<file path="config.mk">
export PLATFORM = asap7
export DESIGN_NAME = reg_write_sequencer
export DESIGN_NICKNAME = d
export VERILOG_FILES = /design/src/rtl/reg_write_sequencer.sv
export SDC_FILE = /design/constraint.sdc
export NUM_CORES = 1
export LEC_CHECK = 0
export ABC_CLOCK_PERIOD_IN_PS = 190
export BUFFER_PORTS_ARGS = -buffer_cell BUFx2_ASAP7_75t_R
export CORE_MARGIN = 2
export CORE_UTILIZATION = 45
export CORNER = BC
export DETAILED_ROUTE_END_ITERATION = 12
export HOLD_SLACK_MARGIN = 3.0
export PLACE_DENSITY = 0.67
export SETUP_SLACK_MARGIN = 50.0
export SLEW_MARGIN = 5
export SYNTH_ARGS = -nofsm -noshare
export SYNTH_HDL_FRONTEND = slang
export SYNTH_SLANG_ARGS = --single-unit
</file>
<file path="constraint.sdc">
# times in ps, capacitances in fF
create_clock -name clk -period 190 [get_ports clk]
set_input_delay 47.5 -clock clk [delete_from_list [all_inputs] [get_ports clk]]
set_output_delay 47.5 -clock clk [all_outputs]
set_load 2 [all_outputs]
</file>
<file path="src/rtl/reg_write_sequencer.sv">
// Register write-bus initiator: FIFO-buffered command bytes replayed as spaced strobes.
// Define REG_WRITE_SEQ_WAIT_CMD_EN to treat address 7 as a timed wait (data x TICK cycles).
module reg_write_sequencer #(
    parameter int DEPTH = 4,
    parameter int GAP   = 2,
    parameter int TICK  = 256
) (
    input  logic       clk,
    input  logic       rst,
    input  logic       cmd_valid,
    output logic       cmd_ready,
    input  logic [7:0] cmd_byte,
    output logic       write_strobe,
    output logic [2:0] address,
    output logic [4:0] data,
    output logic       busy
);

    localparam int AW = $clog2(DEPTH);
    localparam int CW = AW + 1;
    localparam int GW = (GAP > 1) ? $clog2(GAP) : 1;

    typedef enum logic [1:0] {
        S_IDLE,
        S_STROBE,
        S_GAP
`ifdef REG_WRITE_SEQ_WAIT_CMD_EN
        , S_WAIT
`endif
    } state_t;

    logic [7:0]    mem_q [DEPTH];
    logic [AW-1:0] wr_ptr_q, rd_ptr_q;
    logic [CW-1:0] count_q;
    logic          full, empty, push, pop;
    logic [7:0]    head;

    state_t        state_q, state_d;
    logic [GW-1:0] gap_cnt_q, gap_cnt_d;
    logic          strobe_q, strobe_d;
    logic [2:0]    addr_q, addr_d;
    logic [4:0]    data_q, data_d;
    logic          dispatch;
    logic          head_is_wait;

    assign full      = (count_q == CW'(DEPTH));
    assign empty     = (count_q == '0);
    assign cmd_ready = !full;
    assign push      = cmd_valid && !full;
    assign head      = mem_q[rd_ptr_q];

    always_ff @(posedge clk) begin
        if (rst) begin
            wr_ptr_q <= '0;
            rd_ptr_q <= '0;
            count_q  <= '0;
        end else begin
            if (push) begin
                mem_q[wr_ptr_q] <= cmd_byte;
                wr_ptr_q        <= wr_ptr_q + AW'(1);
            end
            if (pop)
                rd_ptr_q <= rd_ptr_q + AW'(1);
            case ({push, pop})
                2'b10:   count_q <= count_q + CW'(1);
                2'b01:   count_q <= count_q - CW'(1);
                default: count_q <= count_q;
            endcase
        end
    end

`ifdef REG_WRITE_SEQ_WAIT_CMD_EN
    // Sized to hold 31*TICK-1; a zero-length wait still occupies one cycle.
    localparam int WW = $clog2(31 * TICK + 1);
    logic [WW-1:0] wait_cnt_q, wait_cnt_d, wait_load;

    assign head_is_wait = (head[7:5] == 3'd7);
    assign wait_load    = (head[4:0] == 5'd0) ? '0
                        : WW'(head[4:0]) * WW'(TICK) - WW'(1);

    always_ff @(posedge clk) begin
        if (rst) wait_cnt_q <= '0;
        else     wait_cnt_q <= wait_cnt_d;
    end
`else
    assign head_is_wait = 1'b0;
`endif

    always_ff @(posedge clk) begin
        if (rst) begin
            state_q   <= S_IDLE;
            gap_cnt_q <= '0;
            strobe_q  <= 1'b0;
            addr_q    <= '0;
            data_q    <= '0;
        end else begin
            state_q   <= state_d;
            gap_cnt_q <= gap_cnt_d;
            strobe_q  <= strobe_d;
            addr_q    <= addr_d;
            data_q    <= data_d;
        end
    end

    always_comb begin
        state_d   = state_q;
        gap_cnt_d = gap_cnt_q;
        strobe_d  = 1'b0;
        addr_d    = addr_q;
        data_d    = data_q;
        pop       = 1'b0;
        dispatch  = 1'b0;
`ifdef REG_WRITE_SEQ_WAIT_CMD_EN
        wait_cnt_d = wait_cnt_q;
`endif
        case (state_q)
            S_IDLE:   dispatch = 1'b1;
            S_STROBE: begin
                state_d   = S_GAP;
                gap_cnt_d = GW'(GAP - 1);
            end
            S_GAP: begin
                if (gap_cnt_q == '0) dispatch = 1'b1;
                else                 gap_cnt_d = gap_cnt_q - GW'(1);
            end
`ifdef REG_WRITE_SEQ_WAIT_CMD_EN
            S_WAIT: begin
                if (wait_cnt_q == '0) dispatch = 1'b1;
                else                  wait_cnt_d = wait_cnt_q - WW'(1);
            end
`endif
            default:  state_d = S_IDLE;
        endcase

        // Shared by IDLE and the final GAP/WAIT cycle so back-to-back commands lose no cycle.
        if (dispatch) begin
            if (!empty) begin
                pop = 1'b1;
                if (head_is_wait) begin
`ifdef REG_WRITE_SEQ_WAIT_CMD_EN
                    state_d    = S_WAIT;
                    wait_cnt_d = wait_load;
`endif
                end else begin
                    state_d  = S_STROBE;
                    strobe_d = 1'b1;
                    addr_d   = head[7:5];
                    data_d   = head[4:0];
                end
            end else begin
                state_d = S_IDLE;
            end
        end
    end

    assign write_strobe = strobe_q;
    assign address      = addr_q;
    assign data         = data_q;
    assign busy         = (state_q != S_IDLE) || !empty;

endmodule

</file>
Word-level counts from Yosys, hierarchy flattened
Memory sizes are Yosys's and may differ from the RTL's. A register that Yosys moved wholly into a read port is not among the register bits.
Cells that the tools add are included.
{ "word_totals": {"regBits": 11, "ram_bits": 32, "inputBits": 11, "output_inout_bits": 11, "n_memories": 1} }
{ "memory_table": {"columns": ["name", "depth", "word_bits", "read_ports", "rd_clocked_by_memory_dff", "wr", "line_no", "rtl"], "rows": [
  ["mem_q", 4, 8, 1, 1, 1, "32", "logic [7:0] mem_q [DEPTH];"]
]} }
{ "classes": {"addsub": 5, "eq_ne": 6, "n_mux": 13, "bitwise_logic": 1, "reduce_logical": 11} }
{ "op_table": {"columns": ["cell", "count"], "rows": [
  ["$mux 1", 8],
  ["$pmux 3 s2", 1],
  ["$reduce_bool 2->1", 3],
  ["$add 2x1->2 const B", 2],
  ["$eq 2x1->1 const B", 2],
  ["$eq 2x2->1 const B", 2],
  ["$pmux 1 s2", 2],
  ["$pmux 2 s2", 1],
  ["$add 3x1->3 const B", 1],
  ["$eq 3x3->1 const B", 1],
  ["$logic_not 3->1", 1],
  ["$sub 3x1->3 const B", 1],
  ["$logic_not 1->1", 2],
  ["$logic_not 2->1", 1],
  ["$mux 2", 1],
  ["$ne 2x1->1 const B", 1],
  ["$reduce_and 2->1", 1],
  ["$reduce_or 2->1", 1],
  ["$logic_and 1x1->1", 1],
  ["$logic_or 1x1->1", 1],
  ["$not 1->1", 1],
  ["$sub 1x1->1 const B", 1]
]} }

Longest topological paths before layout
Gate-level depths: netlist of run 1.
{ "depth": {"word_depth": 6, "depth_mapped": 7, "depth_no_buf": 5} }

Worst setup path before layout of run 1
No wires, ideal clock.
{ "synth_timing": {"kind": "reg-to-reg", "start": "register count_q[0]", "end": "memory mem_q[2][7]", "arrival_time_ps": 172.0, "t_required_ps": 175.0, "path_slack_ps": 2.9, "path_stages_with_launch": 8, "period_less_slack_ps": 187.1, "path_cell_list": "DFFHQNx1 NAND2x2 OAI21x1 OR4x1 BUFx6f BUFx12f NAND2x1 OA21x2"} }
{ "synth_via": {"elab_chain_len": 6} }
{ "synth_lines": {"columns": ["element", "line_no", "rtl"], "rows": [
  ["start: declaration", "34", "logic [CW-1:0] count_q;"],
  ["start signal: assignment", "65", "2'b10: count_q <= count_q + CW'(1);"],
  ["start signal: assignment", "66", "2'b01: count_q <= count_q - CW'(1);"],
  ["start signal: assignment", "67", "default: count_q <= count_q;"],
  ["$eq 3x3->1", "46", "assign full = (count_q == CW'(DEPTH));"],
  ["$logic_not 1->1", "49", "assign push = cmd_valid && !full;"],
  ["$logic_and 1x1->1", "49", null],
  ["$mux 1", "58", "if (push) begin"],
  ["$mux 1", "53", "if (rst) begin"],
  ["$mux 1 (implied by the code)", "59", "mem_q[wr_ptr_q] <= cmd_byte;"],
  ["end: declaration", "32", null]
]} }
No other way between the ends.

Final worst setup path of run 1
{ "layout_timing": {"start": "register count_q[0]", "end": "output port busy"} }
{ "layout_via": {"elab_chain_len": 3} }
{ "layout_lines": {"columns": ["element", "line_no", "rtl"], "rows": [
  ["$logic_not 3->1", "47", "assign empty = (count_q == '0);"],
  ["$logic_not 1->1", "159", "assign busy = (state_q != S_IDLE) || !empty;"],
  ["$logic_or 1x1->1", "159", null],
  ["end: declaration", "16", "output logic busy"]
]} }
No other way between the ends.

==> summary.md, run 1 <==
| Metric | Value |
|---|---|
| GRT overflow | 0 |
| Nets@finish | 323 |
| Synth Flop Type | DFFHQNx1 |
| Avg Inst Size Synth | 0.131 um^2 |
| Async set or reset register ratio after synthesis | 0% |
| Leakage | 29.5 nW |
| CTS root buf | BUFx2 |
| Yosys top cell area share | 43.6% |
| Largest net degree at the start of global routing | 29 |
| Register area | 14.9 um^2 |
| Routed vias/inst | 6.10 |
| Number of H-tree levels | 2 |
| XOR/XNOR Fraction of Synth Area | 1.88% |
| Worst Path Required | 143 ps |
| DR iter-0 viols | 49 |
| HP Class | primary input to flip-flop |
| Gr usage total | 4.48% |
| Ranking of synthesized cells by area | DFFHQNx1 (44%), NAND2x1 (8.7%), OA211x2 (8.2%) |
| Setup ws final | -9.66 ps |
| Clock buffer count from CTS | 5 |
| Fill cells | 395 |
| Die area | 162 um^2 |
| Site Rows | 31 |
| Detailed-route DRC error count | 0 |
| Area of the multi-input gates | 17.1 um^2 |
| Skew-Pair Late Insertion Delay | 42 ps |
| Antenna Cells | 0 |
| Most frequent cell after synthesis | DFFHQNx1 |
| Pwr Total | 1.75 mW |
| Post-synthesis register bit count | 51 |
| Total I/O pin count | 22 |
| CTS tree | built |
| Crit. End Element | output pin |
| Die Wd | 12.7 um |
| CTS sink count | 51 |
| Slew Viols, Final | 0 |
| Final setup fails | 3 |
| Largest family of logic cells by synthesized area | simple AND/OR/NAND/NOR gates |
| PwrDens | 41400 nW/um^2 |
| M4 Wirelength | 43 um |
| Final wirelength | 601 um |
| Hpwl dp | 391 um |
| Final Hold Viols | 0 |
| Critical Path Max Stage Delay | 48 ps |
| Synth cell count leaders | DFFHQNx1 (51), INVx1 (37), NAND2x1 (34), OA211x2 (24), NOR2x1 (20) |
| Number of instances in the placed design | 339 |
| Final period utilization | 105% |
| Critical Path AT | 152 ps |
| Worst Reg-to-Reg Cells | 7 |
| Core Footprint | 72.3 um^2 |
| Post-route ant nets | 0 |
| Tmin final | 200 ps |
| Via Count | 2281 |
| Detailed-routing wirelength on M2 | 262 um |
| Syn_nets | 272 |
| Crit path max fanout | 2 |
| RSZ-0062 raised after global routing | yes |
| Synthesized area | 34.1 um^2 |
| Final Instance Count excl. Fillers | 374 |
| Skew final | 3.81 ps |
| Vias in the first global route | 2131 |
| Peak supply drop | 0.00960 V |
| Placer Congestion | 0.534 |
| Initial Utilization | 47.2% |
| Share of layout cells above drive strength 1 | 51.6% |
| Status | finished with violations |
| Post-synth cell types | 24 |
| Post-synthesis simple-gate area fraction | 22.3% |
| DR WL M3 | 281 um |
| Clk slew on worst S/H paths | 36 ps |
| Port Buf Inserts | 21 |
| Crit path launch type | flip-flop |
| DR WL/cell | 1.61 um |
| Max capacitance violation total | 0 |
| Violated checks | negative setup slack |
| Cells after Synth | 261 |
| Post-synthesis compound-gate area fraction | 20.3% |
| F_max | 5.01 GHz |
| Synthesized-area fraction occupied by adder cells | 0.384% |
| Die Ht | 12.7 um |
| Cells along the critical path | BUFx6f, AND5x2, INVx1, BUFx3 |
| Sequential share of the synthesized area | 43.6% |
| Hold Crit Depth | 2 |
| First-pass GRT wire length | 980 um |
| Yosys top cell by area | DFFHQNx1 |
| Relative slew slack | 83.5% |
| Clk buf depth | 2 |
| Critical path class | flip-flop to output pin |
| P&R area growth vs syn | 23.9% |
| YS warnings | 1 |
| CP max stage cell | DFFHQNx2 |
| Worst slew pin tran | 52.7 ps |
| DR pass1 iterations | 2 |
path summary, 6_finish.rpt:
check	from	to	slack (ps)
setup / recovery	count_q[0]$_SDFFE_PP0P_	busy	-10
hold / removal	cmd_byte[2]	mem_q[1][2]$_DFFE_PP_	17
setup reg to reg	count_q[1]$_SDFFE_PP0P_	mem_q[1][7]$_DFFE_PP_	-3
hold reg to reg	mem_q[3][0]$_DFFE_PP_	mem_q[3][0]$_DFFE_PP_	46
worst max-delay path: cells and delay by family, from the launching register on:
family	cells	cell delay, ps
buf+inv	3	33
flops	1	48
simple gates	1	28
placed cells by master (no fill, tap or decap):
cell	instances
NAND2x1	20
NOR2x2	13
BUFx6f	13
AND5x2	1
AND2x2	3
MAJx2	1
INVx3	1
OA211x2	24
DFFHQNx1	48
AND4x1	1
DFFHQNx2	3
NOR2x1	7
OR3x1	16
OAI21x1	3
XNOR2x2	4
AND4x2	2
INVx2	3
OR4x1	2
BUFx24	1
AND3x1	4
AO21x1	15
OA21x2	19
BUFx3	38
AOI21x1	1
INVx1	34
AO21x2	4
BUFx2	15
NAND2x2	15
OR2x2	1
state kept, by name (all words and copies together), names as in the netlist:
signal	flops
address	3
write_strobe	1
rd_ptr_q	2
wr_ptr_q	2
state_q	2
count_q	3
gap_cnt_q	1
mem_q	32
data	5
final cells by class:
type                       instances  area share, %
inverter                          37           3.93
clock inverter                     1          0.172
multi-input combinational        156           40.4
timing repair buffer              61           14.1
tap                               62           4.28
clock buffer                       6           1.90
sequential                        51           35.3
per-layer routing:
| metal | share of wire [%] | GRT usage [%] | vias up |
|---|---|---|---|
| M4 | 7.2 | 1.63 | 14 |
| M5 | 2.3 | 1.12 | 0 |
| M2 | 44 | 10.7 | 1228 |
| M3 | 47 | 8.42 | 86 |
| M7 | 0 | 0 | - |
| M1 | - | - | 953 |
| M6 | 0 | 0 | 0 |
power breakdown:
| group | total [mW] | switching, mW | internal (mW) | leakage, nW |
|---|---|---|---|---|
| Clock | 0.244 | 0.134 | 0.110 | 0.723 |
| Combinational | 0.774 | 0.305 | 0.470 | 20.9 |
| Sequential | 0.734 | 0.109 | 0.625 | 7.88 |
per-stage QoR:
stage	util (%)	area [um^2]	TNS [ps]	hold slack, ps	setup slack, ps
CTS	56.6	40.9	-14.2	16.7	-10.4
detailed placement	51.1	37.0	0	43.5	13.1
global placement	51.1	37.0	0	43.4	14.2
floorplan	-	35.0	0	42.3	8.98
finish	58.5	42.3	-15.2	17.0	-9.66
global route	58.5	42.3	-55.4	14.9	-14.8
kinds of logic after synthesis:
logic type               Yosys count
AO/OA/AOI/OAI                     66
XOR/XNOR                           4
adder cells (fa/ha/maj)            1
buffers and inverters             54
flip-flops                        51
AND/OR/NAND/NOR                   85
what timing repair did:
action,CTS,global route
cloned,3,1
setup buffers,18,6
endpoints found under the setup margin,55,59
resized for setup,32,17
pin swaps,25,12
hold buffers,0,0
Note: power is estimated with default switching activity, not from simulation.
==> run 2, diff against run 1 <==
--- a/config.mk
+++ b/config.mk
@@ -5,7 +5,7 @@
 export SDC_FILE = /design/constraint.sdc
 export NUM_CORES = 1
 export LEC_CHECK = 0
-export ABC_CLOCK_PERIOD_IN_PS = 190
+export ABC_CLOCK_PERIOD_IN_PS = 193
 export BUFFER_PORTS_ARGS = -buffer_cell BUFx2_ASAP7_75t_R
 export CORE_MARGIN = 2
 export CORE_UTILIZATION = 45
==> constraint.sdc (replaced) <==
# times in ps, capacitances in fF
create_clock -name clk -period 193 [get_ports clk]
set_input_delay 48.25 -clock clk [delete_from_list [all_inputs] [get_ports clk]]
set_output_delay 48.25 -clock clk [all_outputs]
set_load 2 [all_outputs]
==> summary.md, run 2 (synthesis results as in run 1) <==
| Metric | Value |
|---|---|
| Status | finished with violations (unchanged) |
| Violated checks | negative setup slack (unchanged) |
| Pwr Total | 1.79 mW (was 1.75 mW) |
| First-pass GRT wire length | 972 um (was 980 um) |
| CP startpoint | count_q[1]$_SDFFE_PP0P_ (was count_q[0]$_SDFFE_PP0P_) |
| Tmin final | 203 ps |
| P_sw | 567 uW (was 547 uW) |
| Crit path launch type | flip-flop (unchanged) |
| GRT overflow | 0 (unchanged) |
| Area of the multi-input gates | 17.2 um^2 (was 17.1 um^2) |
| Site Rows | 31 (unchanged) |
| Post-route ant nets | 0 (unchanged) |
| Peak supply drop | 0.00978 V (was 0.00960 V) |
| Worst slew pin tran | 44.9 ps (was 52.7 ps) |
| Clk slew on worst S/H paths | 38 ps (was 36 ps) |
| Share of layout cells above drive strength 1 | 53.8% (was 51.6%) |
| Combinational power share | 44.9% (was 44.2%) |
| Detailed-route DRC error count | 0 (unchanged) |
| Leakage | 30.5 nW (was 29.5 nW) |
| Nets@finish | 328 (was 323) |
| PwrDens | 41200 nW/um^2 (was 41400 nW/um^2) |
| CTS sink count | 51 (unchanged) |
| P&R area growth vs syn | 27.2% (was 23.9%) |
| Largest net degree at the start of global routing | 29 (unchanged) |
| Clk pwr share | 14.4% (was 13.9%) |
| Biggest register | mem_q (unchanged) |
| Setup_tns | -25.0 ps (was -15.2 ps) |
| Critical path class | flip-flop to output pin (unchanged) |
| Clk buf depth | 2 (unchanged) |
| Register area | 14.9 um^2 (unchanged) |
| Fill cells | 362 (was 395) |
| DR WL/cell | 1.64 um (was 1.61 um) |
| Sw frac | 31.8% (was 31.2%) |
| Commonest cells after routing, fill and taps aside | DFFHQNx1 (48), BUFx3 (39), INVx1 (33), OA211x2 (24), OA21x2 (19) (was DFFHQNx1 (48), BUFx3 (38), INVx1 (34), OA211x2 (24), NAND2x1 (20)) |
| Hold Crit Depth | 2 (unchanged) |
| Number of H-tree levels | 2 (unchanged) |
| Skew final | 5.50 ps (was 3.81 ps) |
| DR pass1 iterations | 3 (was 2) |
| Setup ws final | -9.67 ps (was -9.66 ps) |
| Gr usage total | 4.53% (was 4.48%) |
| Initial Utilization | 47.2% (unchanged) |
| Via Count | 2314 (was 2281) |
| Worst Path Required | 145 ps (was 143 ps) |
| Final Hold Viols | 0 (unchanged) |
| CTS root buf | BUFx2 (unchanged) |
| Worst r2r src | count_q[0]$_SDFFE_PP0P_ (was count_q[1]$_SDFFE_PP0P_) |
| Routed vias/inst | 6.09 (was 6.10) |
| Slew Viols, Final | 0 (unchanged) |
| HP Class | primary input to flip-flop (unchanged) |
| Port Buf Inserts | 21 (unchanged) |
| CTS Hold Bufs | 0 (unchanged) |
| DR iter-0 viols | 59 (was 49) |
| Hold Crit Start | cmd_byte[2] (unchanged) |
| Total I/O pin count | 22 (unchanged) |
| Worst Reg-to-Reg Cells | 8 (was 7) |
| Core Footprint | 72.3 um^2 (unchanged) |
| Final hold slack | 17.1 ps (was 17.0 ps) |
| Crit path max fanout | 2 (unchanged) |
| Max capacitance violation total | 0 (unchanged) |
| Die Wd | 12.7 um (unchanged) |
| CTS tree | built (unchanged) |
| Register share of total power | 40.7% (was 41.9%) |
| Post-layout util | 60.0% (was 58.5%) |
| Reg2Reg Capture Point | mem_q[2][1]$_DFFE_PP_ (was mem_q[1][7]$_DFFE_PP_) |
| Antenna Cells | 0 (unchanged) |
| RSZ-0062 raised after global routing | yes (unchanged) |
| Final setup fails | 14 (was 3) |
| Hpwl dp | 384 um (was 391 um) |
| Placer Congestion | 0.541 (was 0.534) |
| Relative slew slack | 86.0% (was 83.5%) |
| Skew-Pair Late Insertion Delay | 44 ps (was 42 ps) |
| F_max | 4.93 GHz |
| Most common cell after layout, fill and taps aside | DFFHQNx1 (unchanged) |
| Critical Path AT | 154 ps (was 152 ps) |
| Final period utilization | 105% |
| Largest register FFs | 32 (unchanged) |
| Crit. End Element | output pin (unchanged) |
| Vias in the first global route | 2067 (was 2131) |
| Clock buffer count from CTS | 5 (unchanged) |
| Final wirelength | 622 um (was 601 um) |
| Die Ht | 12.7 um (unchanged) |
| P_int | 1.22 mW (was 1.20 mW) |
| Setup slack, reg-to-reg | -2 ps (was -3 ps) |
| WHS Endpoint | mem_q[1][2]$_DFFE_PP_ (unchanged) |
| Die area | 162 um^2 (unchanged) |
run 2: area by class of cell:
type                    count  share of cell area [%]
clock buffers               6                    1.85
flip-flops and latches     51                    34.4
repair buffers             65                    14.9
well taps                  62                    4.17
clock inverters             2                   0.907
repair inverters            1                   0.134
multi-input cells         156                    39.7
inverters                  37                    3.93
run 2: worst max path at each step:
stage                                        to  cells after the start  slack (ps)
after floorplan           mem_q[2][7]$_DFFE_PP_                      7          12
after global placement    mem_q[2][4]$_DFFE_PP_                      6          16
after detailed placement  mem_q[2][4]$_DFFE_PP_                      6          15
after CTS                                  busy                      4         -10
after global routing                       busy                      4         -15
final                                      busy                      4         -10
run 2: power groups by stage:
stage          logic [mW]  clock network (mW)  registers [mW]
2_1_floorplan       0.544                   0           0.720
3_3_place_gp        0.616                   0           0.725
3_5_place_dp        0.620                   0           0.726
4_1_cts             0.750               0.260           0.716
5_1_grt             0.840               0.268           0.735
6_report            0.802               0.257           0.727
run 2: through the flow:
| step | worst slack (ps) | area, um^2 | instances |
|---|---|---|---|
| 2_1_floorplan | 12.0 | 35.0 | 261 |
| 3_3_place_gp | 16.3 | 37.0 | 339 |
| 3_5_place_dp | 15.4 | 37.0 | 339 |
| 4_1_cts | -10.5 | 41.3 | 368 |
| 5_1_grt | -15.1 | 43.4 | 380 |
| 6_report | -9.67 | 43.4 | 380 |
run 2: what timing repair did:
item                       CTS  global route
pin swaps                   19            13
cloned                       4             2
setup buffers               17            10
gates resized for setup     37            21
setup endpoints to repair   55            60
run 2: critical path, stage by stage (launching register included):
cell,delay [ps]
DFFHQNx2,48
BUFx6f,14
AND5x2,29
INVx2,5
BUFx3,13
run 2: layer usage:
metal / vias to the layer above / track usage [%] / routed length [um]
M3: 85 / 8.64 / 305
M1: 964 / - / -
M5: 0 / 1.32 / 17
M7: - / 0 / 0
M6: 0 / 0 / 0
M4: 14 / 1.53 / 41
M2: 1251 / 10.6 / 258
==> run 3, diff against run 2 <==
--- a/config.mk
+++ b/config.mk
@@ -5,6 +5,7 @@
 export SDC_FILE = /design/constraint.sdc
 export NUM_CORES = 1
 export LEC_CHECK = 0
+export ABC_AREA = 1
 export ABC_CLOCK_PERIOD_IN_PS = 193
 export BUFFER_PORTS_ARGS = -buffer_cell BUFx2_ASAP7_75t_R
 export CORE_MARGIN = 2
==> summary.md, run 3 <==
| Metric | Value |
|---|---|
| Status | finished with violations (unchanged) |
| Violated checks | negative setup slack (unchanged) |
| Die Ht | 12.9 um (was 12.7 um) |
| Critical Path AT | 150 ps (was 154 ps) |
| Yosys top cell area share | 41.7% (was 43.6%) |
| P&R area growth vs syn | 32.3% (was 27.2%) |
| Biggest register | mem_q (unchanged) |
| Post-synthesis register bit count | 51 (unchanged) |
| CTS Hold Bufs | 0 (unchanged) |
| Critical path class | flip-flop to output pin (unchanged) |
| Clk slew on worst S/H paths | 32 ps (was 38 ps) |
| Total I/O pin count | 22 (unchanged) |
| Die area | 167 um^2 (was 162 um^2) |
| PwrDens | 42800 nW/um^2 (was 41200 nW/um^2) |
| DR pass1 iterations | 2 (was 3) |
| Avg Inst Size Synth | 0.126 um^2 (was 0.131 um^2) |
| Detailed-route DRC error count | 0 (unchanged) |
| Detailed-routing wirelength on M2 | 283 um (was 258 um) |
| Highest routed metal layer | M5 (unchanged) |
| Setup ws final | -5.27 ps (was -9.67 ps) |
| Ranking of synthesized cells by area | DFFHQNx1 (42%), NAND2x1 (12%), OA21x2 (11%) (was DFFHQNx1 (44%), NAND2x1 (8.7%), OA211x2 (8.2%)) |
| Leakage | 32.5 nW (was 30.5 nW) |
| Peak supply drop | 0.0105 V (was 0.00978 V) |
| CTS root buf | BUFx2 (unchanged) |
| Final Hold Viols | 0 (unchanged) |
| Slew Viols, Final | 0 (unchanged) |
| F_max | 5.04 GHz (was 4.93 GHz) |
| Vias in the first global route | 2355 (was 2067) |
| Synth Flop Type | DFFHQNx1 (unchanged) |
| DP Worst Slack | 15.1 ps (was 15.4 ps) |
| Placement Cell Area | 39.0 um^2 (was 37.0 um^2) |
| Post-synthesis simple-gate area fraction | 25.1% (was 22.3%) |
| Via Count | 2489 (was 2314) |
| Relative slew slack | 83.4% (was 86.0%) |
| Async set or reset register ratio after synthesis | 0% (unchanged) |
| Setup_tns | -6.71 ps (was -25.0 ps) |
| Final period utilization | 103% (was 105%) |
| HP Class | primary input to flip-flop (unchanged) |
| Share of layout cells above drive strength 1 | 47.2% (was 53.8%) |
| Most frequent cell after synthesis | DFFHQNx1 (unchanged) |
| Tmin final | 198 ps (was 203 ps) |
| DR iter-0 viols | 34 (was 59) |
| Port Buf Inserts | 21 (unchanged) |
| Nets@finish | 373 (was 328) |
| Crit. End Element | output pin (unchanged) |
| Post-synthesis compound-gate area fraction | 24.9% (was 20.3%) |
| CTS tree | built (unchanged) |
| Max capacitance violation total | 0 (unchanged) |
| Largest net degree at the start of global routing | 19 (was 29) |
| Largest family of logic cells by synthesized area | simple AND/OR/NAND/NOR gates (unchanged) |
| Sequential share of the synthesized area | 41.7% (was 43.6%) |
| Initial Utilization | 46.9% (was 47.2%) |
| RSZ-0062 raised after global routing | yes (unchanged) |
| Number of H-tree levels | 2 (unchanged) |
| YS warnings | 1 (unchanged) |
| Yosys top cell by area | DFFHQNx1 (unchanged) |
| Most common cell after layout, fill and taps aside | DFFHQNx1 (unchanged) |
| Skew final | 3.43 ps (was 5.50 ps) |
| Post-synth cell types | 20 (was 24) |
| Synthesized-area fraction occupied by adder cells | 0.368% (was 0.384%) |
| Clk buf depth | 2 (unchanged) |
| Die Wd | 12.9 um (was 12.7 um) |
| Hpwl dp | 410 um (was 384 um) |
| GRT overflow | 0 (unchanged) |
| M4 Wirelength | 42 um (was 41 um) |
| DR WL M3 | 345 um (was 305 um) |
| Gr usage total | 5.06% (was 4.53%) |
| Final setup fails | 2 (was 14) |
| CTS sink count | 51 (unchanged) |
| Antenna Cells | 0 (unchanged) |
| First-pass GRT wire length | 1110 um (was 972 um) |
| DR WL/cell | 1.61 um (was 1.64 um) |
| Worst Path Required | 145 ps (about the same) |
| Largest register FFs | 32 (unchanged) |
| Crit path launch type | flip-flop (unchanged) |
| Post-layout util | 62.1% (was 60.0%) |
| Worst slew pin tran | 53.1 ps (was 44.9 ps) |
| Cells after Synth | 284 (was 261) |
| Routed vias/inst | 5.84 (was 6.09) |
| Crit path max fanout | 2 (unchanged) |
| Commonest cells after routing, fill and taps aside | DFFHQNx1 (49), BUFx3 (45), OA21x2 (40), INVx1 (34), NAND2x1 (33) (was DFFHQNx1 (48), BUFx3 (39), INVx1 (33), OA211x2 (24), OA21x2 (19)) |
| Synthesized area | 35.7 um^2 (was 34.1 um^2) |
| Design area | 47.2 um^2 (was 43.4 um^2) |
| Final wirelength | 684 um (was 622 um) |
| Synth cell count leaders | DFFHQNx1 (51), NAND2x1 (47), OA21x2 (40), INVx1 (37), NOR2x1 (32) (was DFFHQNx1 (51), INVx1 (37), NAND2x1 (34), OA211x2 (24), NOR2x1 (20)) |
| Placer Congestion | 0.521 (was 0.541) |
| Fill cells | 410 (was 362) |
| Post-route ant nets | 0 (unchanged) |
| Clock buffer count from CTS | 5 (unchanged) |
| Area of the multi-input gates | 19.9 um^2 (was 17.2 um^2) |
| Register area | 14.9 um^2 (about the same) |
| Site Rows | 32 (was 31) |
| Core Footprint | 76.0 um^2 (was 72.3 um^2) |
| Syn_nets | 295 (was 272) |
| XOR/XNOR Fraction of Synth Area | 0% (was 1.88%) |
| Skew-Pair Late Insertion Delay | 41 ps (was 44 ps) |
==> run 3: changes by cell type in the layout (fill, tap and decap cells not counted), sizes merged, moves of 14 or more <==
| cell | previous run | this run |
|---|---|---|
| OA211 | 24 | 1 |
| OR3 | 16 | 0 |
| BUF | 71 | 87 |
| NAND2 | 35 | 54 |
| NOR2 | 20 | 34 |
| OA21 | 19 | 40 |
| OAI21 | 3 | 17 |
==> run 3: per-layer routing <==
metal	GRT usage (%)	vias up
M1	-	1052
M2	11.4	1344
M3	10.5	76
M4	1.63	17
M5	1.03	0
M6	0	0
M7	0	-
==> run 3: cell families (layout without fill, tap and decap cells) <==
| kind of cell | after synthesis | count (layout) |
|---|---|---|
| DFF | 51 | 51 |
| buffers and inverters | 50 | 125 |
| AOI/OAI and AO/OA | 87 | 87 |
| adders and majority gates | 1 | 1 |
| and+or+nand+nor | 95 | 98 |
==> run 3: path summary, 6_finish.rpt <==
path | from | end | slack, ps | cells past startpoint
setup / recovery | count_q[2]$_SDFFE_PP0P_ | busy | -5 | 4
hold / removal | cmd_byte[7] | mem_q[3][7]$_DFFE_PP_ | 20 | 3
setup reg to reg | count_q[1]$_SDFFE_PP0P_ | mem_q[3][3]$_DFFE_PP_ | 0.6 | 9
hold reg to reg | wr_ptr_q[1]$_SDFFE_PP0P_ | wr_ptr_q[1]$_SDFFE_PP0P_ | 40 | 1
==> run 3: area by class of cell <==
type | count | area share [%]
repair buffers | 80 | 17.5
multi-input cells | 186 | 42.1
inverters | 38 | 3.74
flip-flops and latches | 51 | 31.6
well taps | 64 | 3.95
clock buffers | 7 | 1.08
==> run 3: metrics by stage <==
| step | total power, mW | cells | hold slack (ps) |
|---|---|---|---|
| after global placement | 1.52 | 368 | 38.0 |
| after global routing | 2.09 | 426 | 18.4 |
| final | 2.02 | 426 | 19.9 |
| after CTS | 1.88 | 409 | 19.1 |
| after floorplan | 1.41 | 284 | 37.3 |
| after detailed placement | 1.52 | 368 | 39.0 |
==> run 3: where the power goes <==
| part | internal (mW) | total, mW | switching (mW) |
|---|---|---|---|
| registers | 0.611 | 0.692 | 0.0809 |
| logic | 0.635 | 1.16 | 0.527 |
| clock network | 0.0486 | 0.168 | 0.120 |
| total | 1.30 | 2.02 | 0.728 |
==> run 3: worst max-delay path, stage by stage (launching register included) <==
cell,delay (ps)
DFFHQNx1,47
INVx2,9
BUFx6f,13
OR4x1,25
BUFx3,15
==> run 3: timing repair <==
item	CTS	global route
pin swaps	25	27
gates cloned	3	0
setup buffers	31	17
setup endpoints to repair	57	60
resized for setup	50	19
